## src/rtl/alu_reservation_station_pkg.sv

```systemverilog
// Shared definitions for the ALU reservation station: default sizes and the
// operation-code encoding carried on the ALU bundle.
package alu_reservation_station_pkg;

  localparam int unsigned DEF_RS_SIZE   = 16;
  localparam int unsigned DEF_RS_IDX_W  = 4;
  localparam int unsigned DEF_ROB_TAG_W = 4;

  typedef enum logic [5:0] {
    OP_NOP   = 6'd0,
    OP_LUI, OP_AUIPC, OP_JAL, OP_JALR,
    OP_BEQ, OP_BNE, OP_BLT, OP_BGE, OP_BLTU, OP_BGEU,
    OP_LB, OP_LH, OP_LW, OP_LBU, OP_LHU,
    OP_SB, OP_SH, OP_SW,
    OP_ADDI, OP_SLTI, OP_SLTIU, OP_XORI, OP_ORI, OP_ANDI,
    OP_SLLI, OP_SRLI, OP_SRAI,
    OP_ADD, OP_SUB, OP_SLL, OP_SLT, OP_SLTU,
    OP_XOR, OP_SRL, OP_SRA, OP_OR, OP_AND
  } opera_e;

endpackage

```

## src/rtl/alu_reservation_station_priority_encoder.sv

```systemverilog
// Lowest-set-bit finder used for both the free-slot and ready-slot searches.
module rs_priority_encoder #(
  parameter int unsigned N = 16,
  parameter int unsigned W = 4
) (
  input  logic [N-1:0] vec,
  output logic [W-1:0] idx,
  output logic         found
);

  always_comb begin
    idx   = '0;
    found = 1'b0;
    for (int unsigned i = 0; i < N; i++) begin
      if (vec[i] && !found) begin
        idx   = W'(i);
        found = 1'b1;
      end
    end
  end

endmodule

```

## src/rtl/alu_reservation_station.sv

```systemverilog
// ALU reservation station: buffers dispatched ALU ops, snoops both CDB ports
// for operands and hands one ready entry per cycle to the ALU.
module alu_reservation_station
  import alu_reservation_station_pkg::*;
#(
  parameter int unsigned RS_SIZE   = DEF_RS_SIZE,
  parameter int unsigned RS_IDX_W  = DEF_RS_IDX_W,
  parameter int unsigned ROB_TAG_W = DEF_ROB_TAG_W
) (
  input  logic                 clk_in,
  input  logic                 rst_in,
  input  logic                 rdy_in,
  input  logic                 clear,

  input  logic                 issue_valid,
  input  logic [5:0]           issue_op,
  input  logic [31:0]          issue_instruction,
  input  logic [31:0]          issue_pc,
  input  logic [31:0]          issue_imm,
  input  logic [31:0]          issue_vj,
  input  logic [31:0]          issue_vk,
  input  logic                 issue_qj_busy,
  input  logic                 issue_qk_busy,
  input  logic [ROB_TAG_W-1:0] issue_qj,
  input  logic [ROB_TAG_W-1:0] issue_qk,
  input  logic [ROB_TAG_W-1:0] issue_entry,
  output logic                 rs_full,

  input  logic                 alu_broadcast,
  input  logic [31:0]          alu_result,
  input  logic [ROB_TAG_W-1:0] alu_entry,
  input  logic                 lsb_broadcast,
  input  logic [31:0]          lsb_result,
  input  logic [ROB_TAG_W-1:0] lsb_entry,

  output logic                 new_calculate,
  output logic [5:0]           op_out,
  output logic [31:0]          instruction_out,
  output logic [31:0]          vj_out,
  output logic [31:0]          vk_out,
  output logic [31:0]          pc_out,
  output logic [31:0]          imm_out,
  output logic [ROB_TAG_W-1:0] entry_out
);

  logic [RS_SIZE-1:0]   busy, qj_busy, qk_busy;
  logic [ROB_TAG_W-1:0] qj [RS_SIZE];
  logic [ROB_TAG_W-1:0] qk [RS_SIZE];
  logic [ROB_TAG_W-1:0] dest [RS_SIZE];
  logic [31:0]          vj [RS_SIZE];
  logic [31:0]          vk [RS_SIZE];
  logic [31:0]          pc [RS_SIZE];
  logic [31:0]          imm [RS_SIZE];
  logic [31:0]          instr [RS_SIZE];
  logic [5:0]           op [RS_SIZE];

  logic [RS_SIZE-1:0]   free_vec, ready_vec;
  logic [RS_IDX_W-1:0]  free_idx, sel_idx;
  logic                 free_found, sel_found;

  logic [31:0]          fwd_vj, fwd_vk;
  logic                 fwd_qj_busy, fwd_qk_busy;

  assign free_vec  = ~busy;
  assign ready_vec = busy & ~qj_busy & ~qk_busy;
  assign rs_full   = ~free_found;

  rs_priority_encoder #(.N(RS_SIZE), .W(RS_IDX_W)) u_free_enc (
    .vec   (free_vec),
    .idx   (free_idx),
    .found (free_found)
  );

  rs_priority_encoder #(.N(RS_SIZE), .W(RS_IDX_W)) u_ready_enc (
    .vec   (ready_vec),
    .idx   (sel_idx),
    .found (sel_found)
  );

  // Operand forwarding for a result broadcast in the same cycle as issue.
  always_comb begin
    fwd_vj      = issue_vj;
    fwd_qj_busy = issue_qj_busy;
    fwd_vk      = issue_vk;
    fwd_qk_busy = issue_qk_busy;
    if (issue_qj_busy && alu_broadcast && alu_entry == issue_qj) begin
      fwd_vj      = alu_result;
      fwd_qj_busy = 1'b0;
    end
    if (issue_qj_busy && lsb_broadcast && lsb_entry == issue_qj) begin
      fwd_vj      = lsb_result;
      fwd_qj_busy = 1'b0;
    end
    if (issue_qk_busy && alu_broadcast && alu_entry == issue_qk) begin
      fwd_vk      = alu_result;
      fwd_qk_busy = 1'b0;
    end
    if (issue_qk_busy && lsb_broadcast && lsb_entry == issue_qk) begin
      fwd_vk      = lsb_result;
      fwd_qk_busy = 1'b0;
    end
  end

  always_ff @(posedge clk_in) begin
    if (rst_in || clear) begin
      busy            <= '0;
      new_calculate   <= 1'b0;
      op_out          <= '0;
      instruction_out <= '0;
      vj_out          <= '0;
      vk_out          <= '0;
      pc_out          <= '0;
      imm_out         <= '0;
      entry_out       <= '0;
    end else if (!rdy_in) begin
      new_calculate <= 1'b0;
    end else begin
      for (int unsigned i = 0; i < RS_SIZE; i++) begin
        if (busy[i]) begin
          if (qj_busy[i] && alu_broadcast && alu_entry == qj[i]) begin
            vj[i]      <= alu_result;
            qj_busy[i] <= 1'b0;
          end
          if (qj_busy[i] && lsb_broadcast && lsb_entry == qj[i]) begin
            vj[i]      <= lsb_result;
            qj_busy[i] <= 1'b0;
          end
          if (qk_busy[i] && alu_broadcast && alu_entry == qk[i]) begin
            vk[i]      <= alu_result;
            qk_busy[i] <= 1'b0;
          end
          if (qk_busy[i] && lsb_broadcast && lsb_entry == qk[i]) begin
            vk[i]      <= lsb_result;
            qk_busy[i] <= 1'b0;
          end
        end
      end

      if (sel_found) begin
        busy[sel_idx]   <= 1'b0;
        new_calculate   <= 1'b1;
        op_out          <= op[sel_idx];
        instruction_out <= instr[sel_idx];
        vj_out          <= vj[sel_idx];
        vk_out          <= vk[sel_idx];
        pc_out          <= pc[sel_idx];
        imm_out         <= imm[sel_idx];
        entry_out       <= dest[sel_idx];
      end else begin
        new_calculate <= 1'b0;
      end

      // free_idx is never the dispatched slot, so a slot freed this edge waits a cycle.
      if (issue_valid && free_found) begin
        busy[free_idx]    <= 1'b1;
        op[free_idx]      <= issue_op;
        instr[free_idx]   <= issue_instruction;
        pc[free_idx]      <= issue_pc;
        imm[free_idx]     <= issue_imm;
        dest[free_idx]    <= issue_entry;
        vj[free_idx]      <= fwd_vj;
        vk[free_idx]      <= fwd_vk;
        qj_busy[free_idx] <= fwd_qj_busy;
        qk_busy[free_idx] <= fwd_qk_busy;
        qj[free_idx]      <= issue_qj;
        qk[free_idx]      <= issue_qk;
      end
    end
  end

endmodule

```

## config.mk

```make
export PLATFORM = asap7
export DESIGN_NAME = alu_reservation_station
export DESIGN_NICKNAME = d
export VERILOG_FILES = /design/src/rtl/alu_reservation_station_pkg.sv /design/src/rtl/alu_reservation_station_priority_encoder.sv /design/src/rtl/alu_reservation_station.sv
export SDC_FILE = /design/constraint.sdc
export NUM_CORES = 2
export LEC_CHECK = 0
export BUFFER_PORTS_ARGS = -buffer_cell BUFx4_ASAP7_75t_R
export CAP_MARGIN = 20
export CELL_PAD_IN_SITES_DETAIL_PLACEMENT = 1
export CELL_PAD_IN_SITES_GLOBAL_PLACEMENT = 1
export CORE_MARGIN = 0.75
export CORE_UTILIZATION = 40
export CORNER = BC
export CTS_CLUSTER_SIZE = 12
export DETAILED_ROUTE_END_ITERATION = 8
export PLACE_DENSITY_LB_ADDON = 0.1
export SKIP_CTS_REPAIR_TIMING = 1
export SLEW_MARGIN = 20
export SYNTH_ARGS = -nofsm -noshare
export SYNTH_HDL_FRONTEND = slang
export SYNTH_SLANG_ARGS = --single-unit
```

## constraint.sdc

```tcl
# times in ps, capacitances in fF
create_clock -name clk_in -period 810 [get_ports clk_in]
set_clock_uncertainty 15 [all_clocks]
set_input_delay 121.5 -clock clk_in [delete_from_list [all_inputs] [get_ports clk_in]]
set_output_delay 121.5 -clock clk_in [all_outputs]
set_load 0.5 [all_outputs]
```

==> summary.txt <==
Worst setup path
  – Worst R2R Start: busy[4]
  – Critical path data required time: approximately 890 ps
  – Top cell family by delay on the critical path: simple AND/OR/NAND/NOR gates
  – FF-to-FF setup slack: approximately 150 ps
  – CP arrival: roughly 750 ps
  – Reg2reg end: instruction_out[19]
  – Crit Path Class: reg2reg
  – Crit path max fanout: 55
  – Cell count of the worst reg-to-reg path: 11
  – Startpoint Class: flip-flop
  – Worst path cell trace: INVx3 > AO33x2 > OR4x1 > OR3x4 > AND4x2 > BUFx6f > BUFx16f > AO21x1 > OAI22x1 > AO221x1 > OA21x2
  – Critical path's slowest cell: AND4x2
  – Worst Setup End Kind: flip-flop
  – Worst Setup SP: busy[4]
  – Crit path depth: 11
  – Worst path bufs/invs: 3
  – Slowest stage delay, CP: roughly 80 ps
  – Crit path to: instruction_out[19]

Timing
  – Fmax: 1.51 GHz
  – Final Hold Vio Count: 0
  – Slew @ Worst Pin: just under 300 ps
  – Unrepaired setup endpoints after global routing: no
  – Worst slew margin: 0.0987
  – Setup TNS: 0 ps
  – Final setup vio count: 0
  – Final worst-path cycle share: 0.819
  – Post-route minimum period: around 660 ps
  – Slew Limit Fails: 0

Power
  – Seq pwr share: 0.423
  – Worst VDD drop: 2.87 mV
  – Psw: between 3000 and 4000 uW
  – P_int: roughly 11000 uW
  – Lkg Pwr: 1.79 uW
  – Clock power frac: 0.509
  – Combinational power share: 0.068
  – Pwr per Cell Area: roughly 5800 nW/um2
  – Sw frac: 0.214

Clock network
  – Inserted Clock Buffers: ~290
  – Worst skew pair latency: roughly 120 ps
  – TritonCTS clock tree: done
  – H-tree Lvls: 5
  – Root buffer cell: BUFx16f
  – Clock sinks: approximately 3000
  – Worst-path clk slew: between 10 and 15 ps
  – Longest Clk Path Bufs: 4

Cells and area
  – Ratio of cells with drive above 1 in the final layout: 0.242
  – Register Area: slightly below 900 um2
  – Multi-input logic area: 1280 um2
  – Nets: between 15000 and 20000
  – Diode count: 0
  – Fin area: roughly 2500 um2
  – Fillers: around 35000
  – Synth-to-layout area growth: 4.46%
  – Final Util: 0.420

Floorplan
  – # IOs: ~430
  – Row count: about 280
  – Total die area: 6160 um2
  – Starting density of the core: 0.402
  – Die width: just under 80 um
  – Core footprint: 5900 um2
  – DIE HEIGHT: ~79 um

Synth
  – Post-synth top area cell: DFFHQNx1
  – #FFs+latches synth: roughly 3000
  – Synth unique cells: between 40 and 50
  – Post-synth top area share: 0.377
  – Syn_nets: roughly 19000
  – Register area share after synthesis: 0.377
  – Yosys warning count: 1
  – Syn Inst Count: 19020
  – Mean Syn Cell Area: between 0.1 and 0.15 um2
  – Synthesized area: 2370 um2
  – Area contributors post-synth: DFFHQNx1 (38%), AO21x1 (16%), NOR2x1 (7.4%)

Hold path
  – HP Class: reg2reg
  – Hold path cells: 1

Route
  – Via density per instance: between 9 and 10
  – Final Routed Wirelength: roughly 92000 um
  – DRT iter0 DRCs: 4876
  – DRC: 0
  – Per-cell routed wire length: roughly 4.8 um
  – Total number of vias: 191372
  – Pre-Repair DR Iteration Count: 8
  – Post-DRT Antenna Nets: 0

Run status
  – Outcome: completed

Place
  – Dpl cell area: between 2000 and 2500 um2
  – Dpl hpwl: 55400 um
  – # port buffers: 430
  – Placer Congestion: roughly 0.6

Global routing
  – Largest net degree at the start of global routing: 91
  – Total grt overflow: 0
  – First-pass GRT wire length: 122000 um
  – Global Route Usage Sum: 0.171
  – Vias in the first global route: 161378

Run
  – MaxCap Viol Count: 0
## final cells by class
type	instances	share of cell area
Inverter	946	0.0167
Timing Repair Buffer	912	0.0390
Sequential cell	3067	0.361
Tap cell	997	0.0117
Multi-Input combinational cell	12905	0.518
Clock buffer	302	0.0518
Clock inverter	13	0.00173
## worst reg2reg max path: cells and delay by family (launching register included)
kind,cells,stage delay [ps]
buf+inv,3,123
simple gates,3,259
flops,1,68
compound gates,5,180
## power by group through the flow
stage | clock network [uW] | logic (uW) | registers, uW
detailed placement | 0 | 945 | 6200
global route | 7470 | 993 | 6030
floorplan | 0 | 759 | 6190
global placement | 0 | 941 | 6210
finish | 7260 | 967 | 6030
CTS | 7270 | 948 | 6040
## worst min-delay path by stage
stage	from	end	slack (ps)
2_1_floorplan	vk[8][14]	vk[8][14]	19
3_3_place_gp	vj[2][6]	vj[2][6]	20
3_5_place_dp	vj[2][6]	vj[2][6]	20
4_1_cts	issue_pc[6]	pc[6][6]	-17
5_1_grt	issue_pc[7]	pc[5][7]	8
6_report	vj[2][6]	vj[2][6]	21
## layer usage
metal	part of all wire	GRT usage	routed length, um	vias up
M2	0.37	0.385	33800	110814
M5	0.035	0.0375	3270	90
M6	0.0018	0.00223	166	27
M3	0.47	0.344	43300	14112
M4	0.12	0.0630	11400	1886
M7	0.0017	0.00238	158	-
M1	-	-	-	64443
## registers in the layout, indices dropped and copies added (netlist names), 64 cells and up
signal	flops
vj	512
qk	64
dest	64
imm	512
vk	512
qj	64
pc	512
instr	512
op	96
## cells by family (layout without fill, tap and decap cells)
family | after synthesis | in the layout | share of synthesized area
simple gates | 5232 | 5232 | 0.198
xor+xnor | 218 | 218 | 0.0147
flops | 3067 | 3067 | 0.377
compound gates | 7455 | 7455 | 0.328
buf+inv | 3048 | 2173 | 0.0830
## per-stage QoR
| step | hold WS [ps] | power (uW) | std cells | setup slack [ps] |
|---|---|---|---|---|
| 2_1_floorplan | 19.0 | 6950 | 19020 | 382 |
| 3_3_place_gp | 19.9 | 7150 | 18802 | 190 |
| 3_5_place_dp | 20.3 | 7150 | 18808 | 188 |
| 4_1_cts | -17.3 | 14300 | 19123 | 204 |
| 5_1_grt | 8.41 | 14500 | 19142 | 159 |
| 6_report | 20.9 | 14300 | 19142 | 146 |
## cell usage after synthesis (all sizes together)
| cell | instances |
|---|---|
| AND5 | 211 |
| XNOR2 | 112 |
| OA22 | 14 |
| OA33 | 4 |
| AND2 | 1485 |
| OA21 | 612 |
| NOR2 | 2003 |
| OR4 | 50 |
| OAI21 | 37 |
| OR2 | 69 |
| AO22 | 88 |
| AND3 | 213 |
| AOI211 | 43 |
| OA222 | 10 |
| AOI21 | 268 |
| OR5 | 51 |
| XOR2 | 106 |
| INV | 946 |
| AO33 | 21 |
| NOR3 | 18 |
| AO222 | 153 |
| NAND2 | 965 |
| AOI221 | 7 |
| OAI22 | 408 |
| AO221 | 546 |
| AO21 | 4354 |
| BUF | 2102 |
| OA211 | 547 |
| OR3 | 128 |
| AOI22 | 23 |
| AO32 | 320 |
| AND4 | 34 |
| DFFHQN | 3067 |
| NAND3 | 5 |
## layout by cell type (no fill, tap or decap), types with 206 or more instances in the layout
cell type / instances
AO21x1: 4352
DFFHQNx1: 3067
NOR2x1: 1999
AND2x2: 1474
NAND2x1: 962
INVx1: 941
OA21x2: 612
OA211x2: 547
AO221x1: 546
BUFx4: 430
OAI22x1: 408
BUFx3: 352
AO32x1: 320
BUFx24: 269
AOI21x1: 268
AND5x1: 206
No activity file was read; power rests on OpenSTA's default activity.
